This design was run with modified .lib files in place of the original ASAP7 PDK's. Gate delays, capacitances and power were changed (see the excerpt below), so these are not the results of the original ASAP7. The PDK's .lef, .gds and wire RC files are unchanged.

`src/rtl/ospfb_phasecomp_reader.sv`:
```
// ospfb_phasecomp_reader: drains ping-pong sample banks A/B alternately onto an AXI-stream,
// rotating the read start by DEC_FAC per frame when OSPFB_PHASECOMP_ROT_EN is defined.
`default_nettype none

module ospfb_phasecomp_reader #(
    parameter int FFT_LEN = 64,
    parameter int DEC_FAC = 48,
    parameter int WIDTH   = 16
) (
    input  logic                       clk,
    input  logic                       rst_n,
    input  logic [1:0]                 bank_full,
    output logic [1:0]                 bank_release,
    output logic                       rd_en,
    output logic                       rd_bank,
    output logic [$clog2(FFT_LEN)-1:0] rd_addr,
    input  logic [WIDTH-1:0]           rd_data,
    output logic [WIDTH-1:0]           m_axis_tdata,
    output logic                       m_axis_tvalid,
    input  logic                       m_axis_tready,
    output logic                       m_axis_tlast,
    output logic [31:0]                frame_cnt
);

    localparam int AW = $clog2(FFT_LEN);
    localparam int EW = WIDTH + 2;
    localparam logic [AW-1:0] LAST_K = AW'(FFT_LEN - 1);

    if (DEC_FAC <= 0 || DEC_FAC >= FFT_LEN) begin : g_bad_dec_fac
        $error("DEC_FAC must satisfy 0 < DEC_FAC < FFT_LEN");
    end

    typedef enum logic [1:0] {
        IDLE    = 2'd0,
        DRAIN_A = 2'd1,
        DRAIN_B = 2'd2
    } state_t;

    state_t          state;
    logic            exp_bank;
    logic [AW-1:0]   offset;
    logic [AW-1:0]   k;
    logic            rd_last;
    logic            pend, pend_last, pend_bank;
    logic [EW-1:0]   skid0, skid1;
    logic [1:0]      skid_cnt;
    logic            out_bank;

    logic            pop, take, issue, go_read, can_issue, nxt_bank, last_rd;
    logic [2:0]      occupancy;
    logic [EW-1:0]   incoming, out_cur, out_n, skid0_n, skid1_n;
    logic            ov_n;
    logic [1:0]      skid_cnt_n;

    assign pop      = m_axis_tvalid && m_axis_tready;
    assign take     = !m_axis_tvalid || m_axis_tready;
    assign incoming = {pend_bank, pend_last, rd_data};
    assign out_cur  = {out_bank, m_axis_tlast, m_axis_tdata};
    assign nxt_bank = ~exp_bank;
    assign last_rd  = (k == LAST_K);

    // Output register plus two skid slots hold three words; counting the two reads
    // still in the RAM pipe guarantees every issued read has a slot to land in.
    assign occupancy = {2'b00, m_axis_tvalid} + {1'b0, skid_cnt} + {2'b00, pend} + {2'b00, rd_en};
    assign can_issue = occupancy <= (3'd2 + {2'b00, pop});
    assign go_read   = (state != IDLE) || bank_full[exp_bank];
    assign issue     = go_read && can_issue;

    assign bank_release = {pop && m_axis_tlast && out_bank, pop && m_axis_tlast && !out_bank};

    always_comb begin
        skid0_n    = skid0;
        skid1_n    = skid1;
        skid_cnt_n = skid_cnt;
        out_n      = out_cur;
        ov_n       = m_axis_tvalid;
        if (take) begin
            if (skid_cnt != 2'd0) begin
                out_n      = skid0;
                ov_n       = 1'b1;
                skid0_n    = skid1;
                skid_cnt_n = skid_cnt - 2'd1;
            end else if (pend) begin
                out_n = incoming;
                ov_n  = 1'b1;
            end else begin
                ov_n = 1'b0;
            end
        end
        if (pend && !(take && skid_cnt == 2'd0)) begin
            if (skid_cnt_n == 2'd0) begin
                skid0_n = incoming;
            end else begin
                skid1_n = incoming;
            end
            skid_cnt_n = skid_cnt_n + 2'd1;
        end
    end

    always_ff @(posedge clk or negedge rst_n) begin
        if (!rst_n) begin
            state         <= IDLE;
            exp_bank      <= 1'b0;
            offset        <= '0;
            k             <= '0;
            rd_en         <= 1'b0;
            rd_bank       <= 1'b0;
            rd_addr       <= '0;
            rd_last       <= 1'b0;
            pend          <= 1'b0;
            pend_last     <= 1'b0;
            pend_bank     <= 1'b0;
            skid0         <= '0;
            skid1         <= '0;
            skid_cnt      <= 2'd0;
            m_axis_tvalid <= 1'b0;
            m_axis_tlast  <= 1'b0;
            m_axis_tdata  <= '0;
            out_bank      <= 1'b0;
            frame_cnt     <= '0;
        end else begin
            pend          <= rd_en;
            pend_last     <= rd_last;
            pend_bank     <= rd_bank;
            skid0         <= skid0_n;
            skid1         <= skid1_n;
            skid_cnt      <= skid_cnt_n;
            m_axis_tvalid <= ov_n;
            {out_bank, m_axis_tlast, m_axis_tdata} <= out_n;
            if (pop && m_axis_tlast) begin
                frame_cnt <= frame_cnt + 32'd1;
            end
            if (issue) begin
                rd_en   <= 1'b1;
                rd_bank <= exp_bank;
                rd_addr <= k + offset;
                rd_last <= last_rd;
                if (last_rd) begin
                    // Frame fully read: hop straight to the other bank if it is already waiting.
                    k        <= '0;
                    exp_bank <= nxt_bank;
`ifdef OSPFB_PHASECOMP_ROT_EN
                    offset   <= offset + AW'(DEC_FAC);
`else
                    offset   <= '0;
`endif
                    if (bank_full[nxt_bank]) begin
                        state <= nxt_bank ? DRAIN_B : DRAIN_A;
                    end else begin
                        state <= IDLE;
                    end
                end else begin
                    k     <= k + AW'(1);
                    state <= exp_bank ? DRAIN_B : DRAIN_A;
                end
            end else begin
                rd_en <= 1'b0;
            end
        end
    end

endmodule

`default_nettype wire

```
`config.mk`:
```
export PLATFORM = asap7
export DESIGN_NAME = ospfb_phasecomp_reader
export DESIGN_NICKNAME = d
export VERILOG_FILES = /design/src/rtl/ospfb_phasecomp_reader.sv
export SDC_FILE = /design/constraint.sdc
export NUM_CORES = 1
export LEC_CHECK = 0
export BUFFER_PORTS_ARGS = -buffer_cell BUFx2_ASAP7_75t_R
export CORE_ASPECT_RATIO = 0.6
export CORE_MARGIN = 1
export CORE_UTILIZATION = 35
export CORNER = TC
export DETAILED_ROUTE_END_ITERATION = 10
export PLACE_DENSITY = 0.52
export SYNTH_ARGS = -nofsm -noshare
export SYNTH_HDL_FRONTEND = slang
export SYNTH_SLANG_ARGS = --single-unit
export TC_NLDM_LIB_FILES = /design/modified/asap7sc7p5t_AO_RVT_TT_nldm_211120.lib /design/modified/asap7sc7p5t_INVBUF_RVT_TT_nldm_220122.lib /design/modified/asap7sc7p5t_OA_RVT_TT_nldm_211120.lib /design/modified/asap7sc7p5t_SIMPLE_RVT_TT_nldm_211120.lib /design/modified/asap7sc7p5t_SEQ_RVT_TT_nldm_220123.lib
```
`constraint.sdc`:
```
# times in ps, capacitances in fF
create_clock -name clk -period 1560 [get_ports clk]
set_input_delay 312 -clock clk [delete_from_list [all_inputs] [get_ports clk]]
set_output_delay 312 -clock clk [all_outputs]
set_load 0.5 [all_outputs]
```
`asap7_excerpts/config.mk`:
```
# Excerpt of asap7/config.mk
# The design's config.mk overrides what is set with ?=.
export DONT_USE_CELLS          = *x1p*_ASAP7* *xp*_ASAP7*
export DONT_USE_CELLS          += SDF* ICG*
export PLACE_DENSITY ?= 0.60
export MIN_ROUTING_LAYER       ?= M2
export MIN_CLK_ROUTING_LAYER   ?= M4
export MAX_ROUTING_LAYER       ?= M7
```
`asap7_excerpts/tech.lef`:
```
# Excerpt of asap7/lef/asap7_tech_1x_201209.lef
LAYER M1
  TYPE ROUTING ;
  DIRECTION VERTICAL ;
  PITCH 0.036 ;
  WIDTH 0.018 ;
END M1
LAYER M2
  TYPE ROUTING ;
  DIRECTION HORIZONTAL ;
  WIDTH 0.018 ;
  PITCH 0.045 0.036 ;
END M2
LAYER M3
  TYPE ROUTING ;
  DIRECTION VERTICAL ;
  PITCH 0.036 ;
  WIDTH 0.018 ;
END M3
LAYER M4
  TYPE ROUTING ;
  DIRECTION HORIZONTAL ;
  PITCH 0.048 ;
  WIDTH 0.024 ;
END M4
LAYER M5
  TYPE ROUTING ;
  DIRECTION VERTICAL ;
  PITCH 0.048 ;
  WIDTH 0.024 ;
END M5
LAYER M6
  TYPE ROUTING ;
  DIRECTION HORIZONTAL ;
  PITCH 0.064 ;
  WIDTH 0.032 ;
END M6
LAYER M7
  TYPE ROUTING ;
  DIRECTION VERTICAL ;
  PITCH 0.064 ;
  WIDTH 0.032 ;
  TYPE ROUTING ;
  DIRECTION VERTICAL ;
END M7
# Excerpt of asap7/lef/asap7sc7p5t_28_R_1x_220121a.lef
SITE asap7sc7p5t
  CLASS CORE ;
  SIZE 0.054 BY 0.270 ;
END asap7sc7p5t
```
`asap7_excerpts/setRC.tcl`:
```
# Excerpt of asap7/setRC.tcl
# Resistance in kohm and capacitance in fF, per um of wire. Final timing uses extracted values instead.
set_layer_rc -layer M2 -resistance 4.62311E-02 -capacitance 1.84542E-01
set_layer_rc -layer M3 -resistance 3.63251E-02 -capacitance 1.53955E-01
set_layer_rc -layer M4 -resistance 2.03083E-02 -capacitance 1.89434E-01
set_layer_rc -layer M5 -resistance 1.93005E-02 -capacitance 1.71593E-01
set_layer_rc -layer M6 -resistance 1.18619E-02 -capacitance 1.76146E-01
set_layer_rc -layer M7 -resistance 1.25311E-02 -capacitance 1.47030E-01
set_wire_rc -signal -resistance 3.23151E-02 -capacitance 1.73323E-01
set_wire_rc -clock -resistance 5.13971E-02 -capacitance 1.44549E-01
```
`asap7_excerpts/modified/cells.lib`:
```
/* Modified .lib (not the original ASAP7 values) */
/* Excerpt of the modified library that the flow read. It holds, for a selection of cell families,
   the type with the most instances after synthesis (run 1). Some cells of the worst setup path
   after synthesis (run 1) are included. Delay tables are given for some arcs of that path, cut to
   the rows and columns near its slews and loads. Where several tables fit an arc's edges, the
   slowest sets its delay; tables that set no delay on this path are left out. The other tables are
   samples, cut to their first index points. All files have the units and conditions of the first.
   Other cells, attributes and tables are omitted. */
/* /design/modified/asap7sc7p5t_AO_RVT_TT_nldm_211120.lib (modified) */
library (asap7sc7p5t_AO_RVT_TT_nldm_211120) {
  delay_model : table_lookup;
  capacitive_load_unit (1,ff);
  leakage_power_unit : "1pW";
  time_unit : "1ps";
  voltage_unit : "1V";
  nom_voltage : 0.7;
  lu_table_template (delay_template_7x7_x1) {
    variable_1 : input_net_transition;
    variable_2 : total_output_net_capacitance;
  }
  cell (AO21x1_ASAP7_75t_R) {
    area : 0.08748;
    leakage_power () {
      value : 149.24;
    }
    pin (Y) {
      direction : output;
      function : "(A1 * A2) + (B)";
      timing () {
        related_pin : "A1";
        timing_sense : positive_unate;
        timing_type : combinational;
        cell_rise (delay_template_7x7_x1) {
          index_1 ("5, 10, 20");
          index_2 ("0.72, 1.44, 2.88");
          values ( \
            "24.4013, 29.1907, 37.8934", \
            "26.0227, 30.8097, 39.5045", \
            "29.001, 33.7931, 42.5056" \
          );
        }
      }
    }
    pin (A1) {
      direction : input;
      capacitance : 0.544905;
    }
    pin (A2) {
      direction : input;
      capacitance : 0.55862;
    }
    pin (B) {
      direction : input;
      capacitance : 0.559322;
    }
  }
}
/* /design/modified/asap7sc7p5t_INVBUF_RVT_TT_nldm_220122.lib (modified) */
library (asap7sc7p5t_INVBUF_RVT_TT_nldm_211120) {
  lu_table_template (delay_template_7x7_x1) {
    variable_1 : input_net_transition;
    variable_2 : total_output_net_capacitance;
  }
  cell (BUFx2_ASAP7_75t_R) {
    area : 0.0729;
    leakage_power () {
      value : 96.8625;
    }
    pin (Y) {
      direction : output;
      function : "A";
      timing () {
        related_pin : "A";
        timing_sense : positive_unate;
        timing_type : combinational;
        cell_fall (delay_template_7x7_x1) {
          index_1 ("10, 20, 40, 80, 160");
          index_2 ("2.88, 5.76, 11.52");
          values ( \
            "37.1595, 45.581, 61.0669", \
            "42.9106, 51.2248, 66.8739", \
            "53.4746, 61.9291, 77.4774", \
            "68.0715, 76.9613, 92.6774", \
            "88.3277, 97.8614, 113.975" \
          );
        }
      }
    }
    pin (A) {
      direction : input;
      capacitance : 0.678534;
    }
  }
  cell (INVx1_ASAP7_75t_R) {
    area : 0.04374;
    leakage_power () {
      value : 36.3227;
    }
    pin (Y) {
      direction : output;
      function : "!A";
      timing () {
        related_pin : "A";
        timing_sense : negative_unate;
        timing_type : combinational;
        cell_fall (delay_template_7x7_x1) {
          index_1 ("80, 160");
          index_2 ("5.76, 11.52");
          values ( \
            "57.0424, 82.3238", \
            "77.1112, 111.476" \
          );
        }
      }
    }
    pin (A) {
      direction : input;
      capacitance : 0.638526;
    }
  }
}
/* /design/modified/asap7sc7p5t_OA_RVT_TT_nldm_211120.lib (modified) */
library (asap7sc7p5t_OA_RVT_TT_nldm_211120) {
  lu_table_template (delay_template_7x7_x1) {
    variable_1 : input_net_transition;
    variable_2 : total_output_net_capacitance;
  }
  cell (OA21x2_ASAP7_75t_R) {
    area : 0.10206;
    leakage_power () {
      value : 161.818;
    }
    pin (Y) {
      direction : output;
      function : "(A1 * B) + (A2 * B)";
      timing () {
        related_pin : "B";
        timing_sense : positive_unate;
        timing_type : combinational;
        when : "(A1 * !A2)";
        cell_rise (delay_template_7x7_x1) {
          index_1 ("20, 40, 80, 160");
          index_2 ("1.44, 2.88");
          values ( \
            "34.8207, 39.8854", \
            "40.4274, 45.5537", \
            "48.8419, 54.1077", \
            "60.5991, 66.1144" \
          );
        }
      }
    }
    pin (A1) {
      direction : input;
      capacitance : 0.587965;
    }
    pin (A2) {
      direction : input;
      capacitance : 0.619984;
    }
    pin (B) {
      direction : input;
      capacitance : 0.607013;
    }
  }
}
/* /design/modified/asap7sc7p5t_SIMPLE_RVT_TT_nldm_211120.lib (modified) */
library (asap7sc7p5t_SIMPLE_RVT_TT_nldm_211120) {
  lu_table_template (delay_template_7x7_x1) {
    variable_1 : input_net_transition;
    variable_2 : total_output_net_capacitance;
  }
  power_lut_template (power_template_7x7_x1) {
    variable_1 : input_transition_time;
    variable_2 : total_output_net_capacitance;
  }
  cell (AND2x2_ASAP7_75t_R) {
    area : 0.08748;
    leakage_power () {
      value : 103.352;
    }
    pin (Y) {
      direction : output;
      function : "(A * B)";
    }
    pin (A) {
      direction : input;
      capacitance : 0.434993;
    }
    pin (B) {
      direction : input;
      capacitance : 0.47369;
    }
  }
  cell (AND4x1_ASAP7_75t_R) {
    area : 0.10206;
    pin (Y) {
      direction : output;
      function : "(A * B * C * D)";
      timing () {
        related_pin : "C";
        timing_sense : positive_unate;
        timing_type : combinational;
        cell_fall (delay_template_7x7_x1) {
          index_1 ("20, 40");
          index_2 ("0.72, 1.44, 2.88");
          values ( \
            "37.2277, 42.0743, 50.908", \
            "47.2505, 52.2605, 61.2357" \
          );
        }
      }
    }
    pin (A) {
      direction : input;
      capacitance : 0.535158;
    }
    pin (B) {
      direction : input;
      capacitance : 0.497269;
    }
    pin (C) {
      direction : input;
      capacitance : 0.494374;
    }
    pin (D) {
      direction : input;
      capacitance : 0.511001;
    }
  }
  cell (MAJx2_ASAP7_75t_R) {
    area : 0.13122;
    leakage_power () {
      value : 255.633;
    }
    pin (Y) {
      direction : output;
      function : "(A * B) + (A * C) + (B * C)";
      timing () {
        related_pin : "A";
        timing_sense : positive_unate;
        timing_type : combinational;
        cell_rise (delay_template_7x7_x1) {
          index_1 ("5, 10");
          index_2 ("1.44, 2.88");
          values ( \
            "21.8065, 25.676", \
            "23.2909, 27.1527" \
          );
        }
      }
    }
    pin (A) {
      direction : input;
      capacitance : 0.490047;
    }
    pin (B) {
      direction : input;
      capacitance : 0.924722;
    }
    pin (C) {
      direction : input;
      capacitance : 0.786388;
    }
  }
  cell (NAND2x1_ASAP7_75t_R) {
    area : 0.08748;
    leakage_power () {
      value : 75.7255;
    }
    pin (Y) {
      direction : output;
      function : "(!A) + (!B)";
      timing () {
        related_pin : "A";
        timing_sense : negative_unate;
        timing_type : combinational;
        cell_rise (delay_template_7x7_x1) {
          index_1 ("20, 40");
          index_2 ("5.76, 11.52, 23.04");
          values ( \
            "58.7739, 95.9806, 169.934", \
            "71.2662, 108.063, 182.47" \
          );
        }
      }
      timing () {
        related_pin : "B";
        timing_sense : negative_unate;
        timing_type : combinational;
        cell_rise (delay_template_7x7_x1) {
          index_1 ("40, 80");
          index_2 ("0.72, 1.44");
          values ( \
            "28.9747, 36.695", \
            "39.3689, 50.0353" \
          );
        }
      }
      internal_power () {
        related_pin : "B";
        rise_power (power_template_7x7_x1) {
          index_1 ("5, 10, 20");
          index_2 ("0.72, 1.44");
          values ( \
            "0.168689, 0.175399", \
            "0.162052, 0.16731", \
            "0.155487, 0.159488" \
          );
        }
      }
    }
    pin (A) {
      direction : input;
      capacitance : 1.00999;
    }
    pin (B) {
      direction : input;
      capacitance : 1.01014;
    }
  }
  cell (NOR2x1_ASAP7_75t_R) {
    area : 0.08748;
    leakage_power () {
      value : 93.5516;
    }
    pin (Y) {
      direction : output;
      function : "(!A * !B)";
      timing () {
        related_pin : "A";
        timing_sense : negative_unate;
        timing_type : combinational;
        cell_rise (delay_template_7x7_x1) {
          index_1 ("5, 10");
          index_2 ("0.72, 1.44");
          values ( \
            "12.06, 15.7057", \
            "14.0138, 17.6883" \
          );
        }
      }
    }
    pin (A) {
      direction : input;
      capacitance : 0.89121;
    }
    pin (B) {
      direction : input;
      capacitance : 0.90529;
    }
  }
  cell (OR2x2_ASAP7_75t_R) {
    area : 0.08748;
    pin (Y) {
      direction : output;
      function : "(A) + (B)";
      timing () {
        related_pin : "A";
        timing_sense : positive_unate;
        timing_type : combinational;
        cell_fall (delay_template_7x7_x1) {
          index_1 ("20, 40");
          index_2 ("1.44, 2.88, 5.76");
          values ( \
            "51.5392, 58.0135, 68.7608", \
            "60.3229, 66.8519, 77.7174" \
          );
        }
      }
    }
    pin (A) {
      direction : input;
      capacitance : 0.420575;
    }
    pin (B) {
      direction : input;
      capacitance : 0.432234;
    }
  }
  cell (OR4x1_ASAP7_75t_R) {
    area : 0.10206;
    leakage_power () {
      value : 78.1677;
    }
    pin (Y) {
      direction : output;
      function : "(A) + (B) + (C) + (D)";
    }
    pin (A) {
      direction : input;
      capacitance : 0.494825;
    }
    pin (B) {
      direction : input;
      capacitance : 0.45804;
    }
    pin (C) {
      direction : input;
      capacitance : 0.454655;
    }
    pin (D) {
      direction : input;
      capacitance : 0.470803;
    }
  }
  cell (TIEHIx1_ASAP7_75t_R) {
    area : 0.04374;
    leakage_power () {
      value : 0.657625;
    }
    pin (H) {
      direction : output;
      function : "1";
    }
  }
  cell (XNOR2x2_ASAP7_75t_R) {
    area : 0.16038;
    leakage_power () {
      value : 201.056;
    }
    pin (Y) {
      direction : output;
      function : "(A * B) + (!A * !B)";
      timing () {
        related_pin : "A";
        timing_sense : positive_unate;
        timing_type : combinational;
        when : "B";
        cell_rise (delay_template_7x7_x1) {
          index_1 ("5, 10, 20");
          index_2 ("1.44, 2.88, 5.76");
          values ( \
            "27.9301, 32.6437, 40.7385", \
            "29.4028, 34.1157, 42.2121", \
            "32.2701, 36.9675, 45.0337" \
          );
        }
      }
      internal_power () {
        related_pin : "B";
        when : "!A";
        rise_power (power_template_7x7_x1) {
          index_1 ("5, 10");
          index_2 ("1.44, 2.88, 5.76");
          values ( \
            "0.455413, 0.462702, 0.469865", \
            "0.451731, 0.458718, 0.465618" \
          );
        }
      }
    }
    pin (A) {
      direction : input;
      capacitance : 0.962928;
    }
    pin (B) {
      direction : input;
      capacitance : 0.930945;
    }
  }
}
/* /design/modified/asap7sc7p5t_SEQ_RVT_TT_nldm_220123.lib (modified) */
library (asap7sc7p5t_SEQ_RVT_TT_nldm_220123) {
  lu_table_template (delay_template_7x7) {
    variable_1 : input_net_transition;
    variable_2 : total_output_net_capacitance;
  }
  power_lut_template (passive_power_template_7x1) {
    variable_1 : input_transition_time;
  }
  cell (DFFASRHQNx1_ASAP7_75t_R) {
    area : 0.37908;
    leakage_power () {
      value : 429.947;
    }
    pin (QN) {
      direction : output;
      function : "IQN";
      timing () {
        related_pin : "CLK";
        timing_sense : non_unate;
        timing_type : rising_edge;
        cell_rise (delay_template_7x7) {
          index_1 ("5, 10, 20");
          index_2 ("0.72, 1.44, 2.88");
          values ( \
            "69.2361, 76.238, 87.7522", \
            "71.5644, 78.5641, 90.086", \
            "76.0942, 83.1172, 94.6268" \
          );
        }
      }
    }
    pin (CLK) {
      direction : input;
      capacitance : 0.449012;
      internal_power () {
        when : "(!D * !RESETN * !SETN * !QN)";
        rise_power (passive_power_template_7x1) {
          index_1 ("5, 10, 20");
          values ( \
            "0.232302, 0.229774, 0.225528" \
          );
        }
      }
    }
    pin (D) {
      direction : input;
      capacitance : 0.544829;
    }
    pin (RESETN) {
      direction : input;
      capacitance : 0.717596;
    }
    pin (SETN) {
      direction : input;
      capacitance : 1.04707;
    }
    ff (IQN,IQNN) {
      clear : "!SETN";
      clocked_on : "CLK";
      next_state : "!D";
      preset : "!RESETN";
    }
  }
}
```
The following results are with the modified .lib, not the original.
-- Yosys cells after proc, flatten, opt, wreduce, memory -nomap -nowiden
Cells that the tools add are included.
- input bits: 21
- register bits after elaboration: 110
- $lt $le $gt $ge: 3
- reductions and logical operators: 20
- bitwise gates (word level): 2
- $add $sub $neg: 8
- equal/unequal tests: 1
- muxes and demuxes: 21
- operators by type and width (operator ; number):
    two-way mux 18 bit ; 6
    adder 32 x 1 -> 32 bit (second input constant) ; 1
    two-way mux 2 bit ; 7
    logical AND 1 bit ; 7
    two-way mux 1 bit ; 7
    adder 3 x 1 -> 3 bit ; 2
    adder 6 x 1 -> 6 bit (second input constant) ; 1
    == test 6 bit (second input constant) ; 1
    two-way mux 6 bit ; 1
    AND reduction 2 bit ; 3
    nonzero test 2 bit ; 3
    logical NOT 2 bit ; 2
    less-than comparator 1 x 2 -> 1 bit (second input constant) ; 2
    adder 1 x 2 -> 3 bit ; 1
    adder 2 x 1 -> 3 bit (first input constant) ; 1
    <= comparator 3 bit ; 1
    logical NOT 1 bit ; 3
    adder 2 x 1 -> 2 bit (second input constant) ; 1
    logical OR 1 bit ; 2
    NOT 1 bit ; 2
    subtractor 2 x 1 -> 2 bit (second input constant) ; 1

-- Logic depth before layout (Yosys ltp)
Gate-level depths: netlist (run 1).
- depth in word-level cells: 6
- mapped depth: 9

-- Worst setup path after synthesis (run 1)
No wires, ideal clock.
- path kind: input to register
- start: input m_axis_tready
- end: register rd_addr[4]
- setup slack: 749.0 ps
- path buffers: 2
- data required time: 1529.7 ps
- stages: 9
- arrival: 780.7 ps
- setup time: 30.3 ps
- path through: OR2x2 BUFx2 OR2x2 AND4x1 NAND2x1 INVx1 BUFx2 NAND2x1 OA21x2
- word-level cells in the longest chain between the ends: 4
- RTL lines (what ; line ; RTL):
    start: declaration ; 20 ; input logic m_axis_tready,
    logical AND 1 bit ; 55 ; assign pop = m_axis_tvalid && m_axis_tready;
    adder 2 x 1 -> 3 bit ; 65 ; assign can_issue = occupancy <= (3'd2 + {2'b00, pop});
    <= comparator 3 bit ; 65 ;
    logical AND 1 bit ; 67 ; assign issue = go_read && can_issue;
    via issue ; 49 ; logic pop, take, issue, go_read, can_issue, nxt_bank, last_rd;
    end signal: assignment ; 136 ; rd_addr <= k + offset;
    end: declaration ; 16 ; output logic [$clog2(FFT_LEN)-1:0] rd_addr,
The timed path passes the listed nets, and every way through them passes these cells.
A chain may end at the register's enable or synchronous reset.

-- Worst setup path after layout (run 1)
- start: input m_axis_tready
- end: output bank_release[1]
- word-level cells in the longest chain between the ends: 3
- RTL lines (what ; line ; RTL):
    logical AND 1 bit ; 55 ;
    logical AND 1 bit (2 in series) ; 69 ; assign bank_release = {pop && m_axis_tlast && out_bank, pop && m_axis_tlast && !out_bank};
    end: declaration ; 13 ; output logic [1:0] bank_release,
Every way passes these cells.

-- The excerpt's cells in the synthesized netlist (run 1)
- cells by type (library cell ; number ; total area (um^2)):
    DFFASRHQNx1 ; 110 ; 41.699
    INVx1 ; 70 ; 3.062
    NAND2x1 ; 48 ; 4.199
    AO21x1 ; 30 ; 2.624
    XNOR2x2 ; 29 ; 4.651
    OA21x2 ; 27 ; 2.756
    AND2x2 ; 27 ; 2.362
    BUFx2 ; 22 ; 1.604
    OR4x1 ; 20 ; 2.041
    NOR2x1 ; 9 ; 0.787
    OR2x2 ; 9 ; 0.787
    AND4x1 ; 2 ; 0.204
    MAJx2 ; 1 ; 0.131
    TIEHIx1 ; 1 ; 0.044
    types not in the excerpt (14) ; 101 ; 12.612
    all cells ; 506 ; 79.563

-- Slew, load and delay along the worst setup path after synthesis (run 1)
No wires, ideal clock.
- path kind: input to register
- arrival at the input port: 312.0 ps
- arc by arc (library cell ; timing arc ; edge in and out ; input slew (ps) ; fanout ; load (fF) ; cell delay (ps)):
    OR2x2 ; B->Y ; fall->fall ; 0.0 ; 1 ; 0.68 ; 37.0
    BUFx2 ; A->Y ; fall->fall ; 19.1 ; 9 ; 5.73 ; 50.6
    OR2x2 ; A->Y ; fall->fall ; 37.8 ; 2 ; 1.39 ; 59.1
    AND4x1 ; C->Y ; fall->fall ; 21.9 ; 2 ; 1.51 ; 43.5
    NAND2x1 ; A->Y ; fall->rise ; 24.4 ; 10 ; 6.67 ; 67.4
    INVx1 ; A->Y ; rise->fall ; 107.5 ; 8 ; 5.98 ; 65.0
    BUFx2 ; A->Y ; fall->fall ; 75.6 ; 10 ; 7.11 ; 79.0
    NAND2x1 ; B->Y ; fall->rise ; 47.8 ; 1 ; 0.61 ; 29.7
    OA21x2 ; B->Y ; rise->rise ; 40.8 ; 1 ; 0.54 ; 37.4
- arrival: 780.7 ps
- data required time: 1529.7 ps
- setup slack: 749.0 ps

The following results are with the modified .lib, not the original.
==> results of run 1 <==
-- critical path, cell delays in order --
cell    delay (ps)
BUFx2           34
INVx1           21
OR3x1           92
NOR2x1          27
BUFx2           38
-- layout by cell type, fill, tap and decap left out, drive strengths merged --
cell type,Yosys,routed
AND2,27,27
AND3,3,3
AND4,2,2
AO21,30,30
AO211,1,1
AO221,1,1
AOI21,17,17
AOI211,18,18
BUF,23,95
DFFASRHQN,110,110
INV,70,73
MAJ,1,1
NAND2,48,48
NOR2,9,9
NOR3,1,1
OA21,27,27
OA211,20,20
OA22,1,1
OAI21,6,6
OR2,9,9
OR3,19,19
OR4,20,20
OR5,8,8
TIEHI,1,110
XNOR2,30,30
XOR2,4,4
-- metrics by stage --
step           setup WS [ps]  instances  total power, mW  instance area (um^2)
3_3_place_gp           668.9        759           0.3015                 91.24
5_1_grt                711.0        774           0.3527                 92.70
6_report               722.0        774           0.3332                 92.70
3_5_place_dp           661.3        759           0.3035                 91.24
2_1_floorplan          749.0        615           0.2706                 84.33
4_1_cts                723.0        774           0.3377                 92.70
-- per-layer routing --
metal	track usage	up-vias
M7	0	-
M6	0	0
M5	0.01961	0
M4	0.02934	61
M3	0.1243	240
M2	0.1635	3002
M1	-	1931
-- kinds of logic after synthesis --
| kind of cell | count (synthesis) | synth area share |
|---|---|---|
| AO/OA/AOI/OAI | 121 | 0.1768 |
| XOR/XNOR | 34 | 0.06872 |
| adder cells (fa/ha/maj) | 1 | 0.001649 |
| buffers and inverters | 93 | 0.05974 |
| flip-flops | 110 | 0.5241 |
| other | 1 | 0.0005498 |
| AND/OR/NAND/NOR | 146 | 0.1684 |
-- final cells by class --
cell class | count | area (um^2)
Fill cell | 1117 | 127.1
Sequential cell | 110 | 41.70
Multi-Input combinational cell | 302 | 33.08
Timing Repair Buffer | 83 | 6.138
Tie cell | 110 | 4.811
Inverter | 70 | 3.062
Tap cell | 84 | 2.449
Clock buffer | 12 | 1.268
Clock inverter | 3 | 0.1895
-- flip-flops by register name, summed over array words and instances (netlist names) --
signal and cells:
m_axis_tlast 1, m_axis_tdata 16, k 6, out_bank 1
rd_addr 6, rd_bank 1, m_axis_tvalid 1, frame_cnt 32
skid1 18, skid0 18, skid_cnt 2, pend_last 1
rd_last 1, pend_bank 1, pend 1, exp_bank 1
state 2, rd_en 1
-- worst paths after layout --
kind / start / to / slack [ps]
max: m_axis_tready / bank_release[1] / 722
min: rd_last / pend_last / 60
max reg2reg: frame_cnt[3] / frame_cnt[31] / 841
min reg2reg: rd_last / pend_last / 60
max in group asynchronous: rst_n / skid0[5] / 1127
min in group asynchronous: rst_n / skid1[6] / 219
-- power groups by stage --
stage	registers [mW]	logic (mW)	clock network, mW
after floorplan	0.142	0.129	0
after global placement	0.149	0.152	0
after detailed placement	0.150	0.154	0
after CTS	0.147	0.155	0.0360
after global routing	0.149	0.165	0.0381
final	0.147	0.152	0.0344
==> flow_summary.toml, run 1 <==
[logic_synthesis]
ys.flop_type = "DFFASRHQNx1"
synth_top_area_cell = "DFFASRHQNx1"
ys_types = 28
yosys_register_bits = 110
netlist_area_um2 = 79.56
synth_most_common_cell = "DFFASRHQNx1"
ys_warn_count = 1
synth_area_leaders = "DFFASRHQNx1 52%, XNOR2x2 5.8%, NAND2x1 5.3%, AOI211x1 4.0%, INVx1 3.8%"
synth_common_cells = "110 x DFFASRHQNx1, 70 x INVx1, 48 x NAND2x1, 30 x AO21x1, 29 x XNOR2x2"
syn_inst = 506
seq_area_frac_synth = 0.5241
netlist.area_leader.share = 0.5241
async_flop_share = 1.000
synth_area_per_cell_um2 = 0.1572

[timing]
worst_hold_slack_ps = 59.97
slew_headroom = 0.1821
timing.setup.tns_ps = 0
worst_slew_pin_slew_ps = 261.7
rsz0062_at_grt = "false"
finalCriticalPeriod_ps = 838.0
hold_viol = 0
fin_skew_ps = 9.760
maxSlewViolCount = 0
period_share = 0.5372
timing.fmax_mhz = 1193
setup_viol = 0

[worst_setup_path]
crit_type = "primary input to output port"
critPathCaptureType = "output port"
worst_ep_arrival_time_ps = 526
required_ps = 1248
rr_worst_depth = 6
path_max_fanout = 6
cp-start-kind = "primary input"

[detailed_routing]
top_layer = "M5"
vias = 5234
wire_per_inst_um = 2.047
dr.pass1.iters = 3
drtIter0Drc = 137
dr_wl_m3_um = 709
wl_m2_um = 697
routed_wl_um = 1584
dr_wl_m4_um = 124
viasPerCell = 6.762
drtAntennaViolNets = 0
route.detailed.drc = 0

[worst_hold_path]
hold_depth = 1
hold_class = "flip-flop to flip-flop"

[pwr]
ir_drop_uv = 1405
power_frac_seq = 0.440
power_frac_comb = 0.457
power_density_nw_per_um2 = 3594
switchingPower_uw = 148.8
p_sw_frac = 0.4466
p_clk_frac = 0.103
leakagePower_nw = 59.13
intPower_uw = 184.3

[floorplan]
die_area_um2 = 293.6
rows = 42
io_pins = 81
die_width_um = 21.46
start_util = 0.3619
die_y_um = 13.68
coreArea_um2 = 219.8

[placed_design]
portBuffers = 80
place_congestion = 0.5352
dpl.hpwl_um = 1110

[outcome]
status = "completed"

[clock_network]
cts.path.max_buffers = 2
htreeDepth = 3
cts.clk_slew.worst_paths_ps = 46
clock-sinks = 110
cts.repair.resized = 0
holdBufCountCts = 0
cts_root_buf = "BUFx4"
cts_tree = "done"
cts_setup_buffers = 0
insertion_delay_ps = 121
cts-buffers-inserted = 9

[finish]
drive_gt1_frac = 0.3145
nets = 707
final_core_util = 0.4217
area_delta_synth_final_pct = 16.51
diodes = 0

[grt]
grt_max_degree = 68
overflow = 0
first_global_vias = 4905
grt_pass1_wl_um = 2519
gr-usage-all-layers = 0.06830

[flow_run]
max_cap_viol_count = 0
No activity file was read; power rests on OpenSTA's default activity.
==> inputs of run 2 (changes only) <==
Settings changed: ABC_AREA set to 1, PLACE_DENSITY 0.52 to 0.53.
Clock period 1560 ps to 760 ps, I/O delays scaled along.
The following results are with the modified .lib, not the original.
==> run 2 against run 1 <==
Sequential power rose by 85%; highest routed layer unchanged; clock power is 140% higher; combinational power grew 140%; largest power group unchanged; worst hold slack worse by 11 ps.
==> flow_summary.toml, run 2 <==
[outcome]
status = "completed"

[clock_network]
cts_setup_buffers = 0
cts_root_buf = "BUFx4"
cts-buffers-inserted = 9
cts.path.max_buffers = 2
htreeDepth = 3
holdBufCountCts = 0
cts_tree = "done"
cts.repair.resized = 0
insertion_delay_ps = 125
cts.clk_slew.worst_paths_ps = 47
clock-sinks = 110

[pwr]
ir_drop_uv = 2779
leakagePower_nw = 70.96
power_density_nw_per_um2 = 6656

[timing]
period_share = 0.8082
timing.fmax_mhz = 1628
finalCriticalPeriod_ps = 614.2
fin_skew_ps = 8.405
rsz0062_at_grt = "false"
worst_hold_slack_ps = 49.26
setup_viol = 0
worst_slew_pin_slew_ps = 247.1
timing.setup.tns_ps = 0
maxSlewViolCount = 0
slew_headroom = 0.2279
hold_viol = 0

[detailed_routing]
dr_wl_m3_um = 692
vias = 5825
wl_m2_um = 904
viasPerCell = 6.055
route.detailed.drc = 0
dr.pass1.iters = 2
drtAntennaViolNets = 0
routed_wl_um = 1772
wire_per_inst_um = 1.842
dr_wl_m4_um = 121
drtIter0Drc = 150

[logic_synthesis]
syn_inst = 676
yosys_register_bits = 110
synth_common_cells = "166 x NOR2x1, 117 x INVx1, 110 x DFFASRHQNx1, 58 x NAND2x1, 44 x NOR3x1"
ys.flop_type = "DFFASRHQNx1"
ys_types = 26
synth_area_per_cell_um2 = 0.1386
netlist.area_leader.share = 0.4451
ys_warn_count = 1
netlist_area_um2 = 93.69
synth_most_common_cell = "NOR2x1"
async_flop_share = 1.000
seq_area_frac_synth = 0.4451
synth_top_area_cell = "DFFASRHQNx1"
synth_area_leaders = "DFFASRHQNx1 45%, NOR2x1 15%, NOR3x1 7.5%, INVx1 5.5%, NAND2x1 5.4%"

[placed_design]
portBuffers = 80
place_congestion = 0.5431
dpl.hpwl_um = 1317

[grt]
grt_max_degree = 66
gr-usage-all-layers = 0.06667
first_global_vias = 5294
grt_pass1_wl_um = 2791
overflow = 0

[finish]
diodes = 0
layout_commonest_cell = "NOR2x1"
drive_gt1_frac = 0.2115
reg.largest.list = "frame_cnt (32), skid0 (18), skid1 (18)"
regMostFlops = "frame_cnt"
largest_reg_flops = 32
nFillCells = 1442
nets = 886
area_delta_synth_final_pct = 15.53
final_cell_mix = "166 x NOR2x1, 118 x INVx1, 110 x DFFASRHQNx1, 110 x TIEHIx1, 79 x BUFx2"

[worst_setup_path]
cp-start-kind = "flip-flop"
cp.depth = 4
cp_cell_sequence = "NOR3x1 -> INVx2 -> NOR2x1 -> BUFx2"
crit_buf_inv = 2
startpoint = "m_axis_tvalid"
crit_path_end = "bank_release[1]"
crit_family = "flip-flops"
reg2reg_from = "m_axis_tvalid"
rr_worst_depth = 7
crit_type = "flip-flop to output port"
worst_ep_arrival_time_ps = 462
r2r_slack_ps = 198
required_ps = 608
path_max_fanout = 8
max_stage_delay_ps = 130
critPathCaptureType = "output port"
r2r-end = "skid0[0]"
cp_slowest_cell = "DFFASRHQNx1"

[floorplan]
die_width_um = 23.12
die_area_um2 = 339.3
rows = 46
start_util = 0.3582
coreArea_um2 = 261.6
io_pins = 81
die_y_um = 14.67

[worst_hold_path]
hold_class = "primary input to async pin"

[flow_run]
max_cap_viol_count = 0
run 2: cell families after synthesis:
kind of cell | share of synthesized area
compound gates | 0.1041
fa+ha+maj | 0.001401
xor+xnor | 0.05820
simple gates | 0.3140
buf+inv | 0.07672
flops | 0.4451
other cells | 0.0004669
run 2: per-stage QoR:
step	power, mW	setup WS [ps]	util	std cells	area (um^2)
after floorplan	0.5814	281.3	-	785	98.46
after global placement	0.6468	140.7	0.4060	946	106.2
after detailed placement	0.6480	138.1	0.4060	946	106.2
after CTS	0.7308	133.5	0.4138	962	108.2
after global routing	0.7630	111.6	0.4138	962	108.2
final	0.7205	145.8	0.4138	962	108.2
run 2: layout make-up:
type	instances	area (um^2)	share of cell area
clock buffer	14	1.910	0.01765
multi-input combinational	421	44.76	0.4135
sequential	110	41.70	0.3852
timing repair buffer	85	6.430	0.05940
clock inverter	2	0.1312	0.001212
inverter	128	5.817	0.05374
tap	92	2.683	0.02478
tie	110	4.811	0.04445
run 2: power breakdown:
part / total [mW] / internal [mW] / switching (mW) / leakage (nW)
clock network: 0.0839 / 0.0255 / 0.0584 / 1.88
registers: 0.272 / 0.218 / 0.0537 / 28.1
logic: 0.365 / 0.115 / 0.250 / 41.0
total: 0.720 / 0.359 / 0.362 / 71.0
run 2: worst min-delay path by stage:
stage / start / slack, ps / cells past startpoint / end
6_report: rst_n / 49 / 1 / m_axis_tdata[7]
5_1_grt: rst_n / 44 / 1 / m_axis_tdata[6]
4_1_cts: rst_n / 49 / 1 / m_axis_tdata[7]
3_5_place_dp: rd_bank / 73 / 1 / pend_bank
3_3_place_gp: rd_bank / 74 / 1 / pend_bank
2_1_floorplan: rd_bank / 72 / 1 / pend_bank
run 2: metal layers:
metal / GRT usage / vias to the layer above / share of wire
M7: 0 / - / 0
M6: 0 / 0 / 0
M5: 0.01514 / 0 / 0.030
M4: 0.03099 / 70 / 0.068
M3: 0.1051 / 205 / 0.39
M2: 0.1790 / 3245 / 0.51
M1: - / 2305 / -
run 2: worst reg2reg max path, stage by stage (launching register included):
cell	delay (ps)
DFFASRHQNx1	130
NOR2x2	41
INVx2	30
AO21x2	45
NOR2x2	71
INVx6	69
NAND2x2	106
OAI21x1	46
==> inputs of run 3 (changes only) <==
Settings changed: PLACE_DENSITY 0.53 to 0.51.
Clock period 760 ps to 620 ps, I/O delays scaled along.
The following results are with the modified .lib, not the original.
==> run 3 against run 2 <==
Final cell count up 0.52%; core utilization up 0.17 points; non-clock buffer count up 5; largest cell class unchanged; largest power group unchanged.
==> flow_summary.toml, run 3 (synthesized netlist as in run 2, its figures left out) <==
[finish]
area_delta_synth_final_pct = 16.01
nFillCells = 1334
diodes = 0
final_cell_mix = "166 x NOR2x1, 117 x INVx1, 110 x DFFASRHQNx1, 110 x TIEHIx1, 79 x BUFx2"
final_area_um2 = 108.7
layout_commonest_cell = "NOR2x1"
drive_gt1_frac = 0.2171
largest_reg_flops = 32
regMostFlops = "frame_cnt"
reg.largest.list = "frame_cnt (32), skid0 (18), skid1 (18)"
nets = 891

[placed_design]
place_congestion = 0.5784
dpl.hpwl_um = 1397
portBuffers = 80
place_area_um2 = 106.2

[clock_network]
cts.path.max_buffers = 2
cts-buffers-inserted = 9
cts_tree = "done"
clock-sinks = 110
htreeDepth = 3
cts.repair.resized = 0
cts_root_buf = "BUFx4"
insertion_delay_ps = 127
holdBufCountCts = 0
cts.clk_slew.worst_paths_ps = 54

[timing]
maxSlewViolCount = 0
hold_viol = 0
timing.fmax_mhz = 1799
fin_skew_ps = 10.57
rsz0062_at_grt = "false"
slew_headroom = 0.2422
worst_slew_pin_slew_ps = 242.5
setup_viol = 0
period_share = 0.8967
finalCriticalPeriod_ps = 555.9

[floorplan]
die_y_um = 14.67
die_width_um = 23.12
coreArea_um2 = 261.6
die_area_um2 = 339.3
io_pins = 81
start_util = 0.3582
rows = 46

[worst_setup_path]
r2r-end = "skid0[13]"
crit_type = "flip-flop to flip-flop"
path_max_fanout = 25
cp-start-kind = "flip-flop"
rr_worst_depth = 7
worst_ep_arrival_time_ps = 654
crit_buf_inv = 3
crit_family = "simple AND/OR/NAND/NOR gates"
critPathCaptureType = "flip-flop"
max_stage_delay_ps = 150
reg2reg_from = "skid_cnt[1]"
cp_slowest_cell = "NAND2x2"
required_ps = 719
cp_cell_sequence = "INVx2 -> NOR2x2 -> INVx2 -> NAND2x2 -> NAND2x2 -> BUFx6f -> OAI21x1"
r2r_slack_ps = 64

[pwr]
leakagePower_nw = 71.42
ir_drop_uv = 2486
finalPower_uw = 892.9
power_density_nw_per_um2 = 8215

[grt]
grt_max_degree = 53
overflow = 0
first_global_vias = 5655
gr-usage-all-layers = 0.06953
grt_pass1_wl_um = 2930

[detailed_routing]
viasPerCell = 6.164
vias = 5961
drtIter0Drc = 89
wire_per_inst_um = 1.928
dr.pass1.iters = 4
dr_wl_m4_um = 123
dr_wl_m3_um = 820
route.detailed.drc = 0
wl_m2_um = 864
routed_wl_um = 1864
top_layer = "M5"
drtAntennaViolNets = 0

[worst_hold_path]
hold_class = "primary input to async pin"

[outcome]
status = "completed"

[flow_run]
max_cap_viol_count = 0
run 3: final cells by class:
class | instances | area (um^2) | share of cell area
clock buffers | 13 | 1.793 | 0.01650
well taps | 92 | 2.683 | 0.02468
repair buffers | 90 | 6.867 | 0.06318
inverters | 128 | 5.817 | 0.05352
tie cells | 110 | 4.811 | 0.04427
multi-input cells | 421 | 44.76 | 0.4118
clock inverters | 3 | 0.2624 | 0.002414
flip-flops and latches | 110 | 41.70 | 0.3836
run 3: how the worst max path moves through the flow:
stage | startpoint | to | depth (start not counted)
finish | skid_cnt[1] | skid0[13] | 7
detailed placement | skid_cnt[1] | skid0[2] | 6
CTS | m_axis_tvalid | bank_release[1] | 4
global route | skid_cnt[1] | skid0[0] | 7
global placement | skid_cnt[1] | skid0[0] | 6
floorplan | m_axis_tvalid | skid0[0] | 8
run 3: metrics by stage:
stage               setup WS, ps  cells  hold slack (ps)  TNS [ps]    util
floorplan                  158.0    785            71.55         0       -
global placement           10.13    947            75.61         0  0.4061
detailed placement        -2.621    947            75.93    -2.691  0.4061
CTS                        15.15    965            9.020         0  0.4149
global route               39.58    967            6.212         0  0.4156
finish                     64.06    967            15.43         0  0.4156
run 3: power breakdown:
group | total (mW) | leakage, nW | switching (mW) | internal [mW]
sequential | 0.332 | 28.1 | 0.0644 | 0.267
combinational | 0.456 | 41.4 | 0.312 | 0.144
clock | 0.105 | 1.90 | 0.0746 | 0.0306
run 3: repair_timing:
| item | 4_1_cts | 5_1_grt |
|---|---|---|
| endpoints found under the setup margin | 10 | 2 |
| setup buffers | 2 | 2 |
| pin swaps | 1 | 0 |
run 3: routing by layer:
layer  global-route usage  up-vias
M1                      -     2315
M2                 0.1711     3344
M3                 0.1235      237
M4                0.03202       65
M5                0.01502        0
M6                      0        0
M7                      0        -
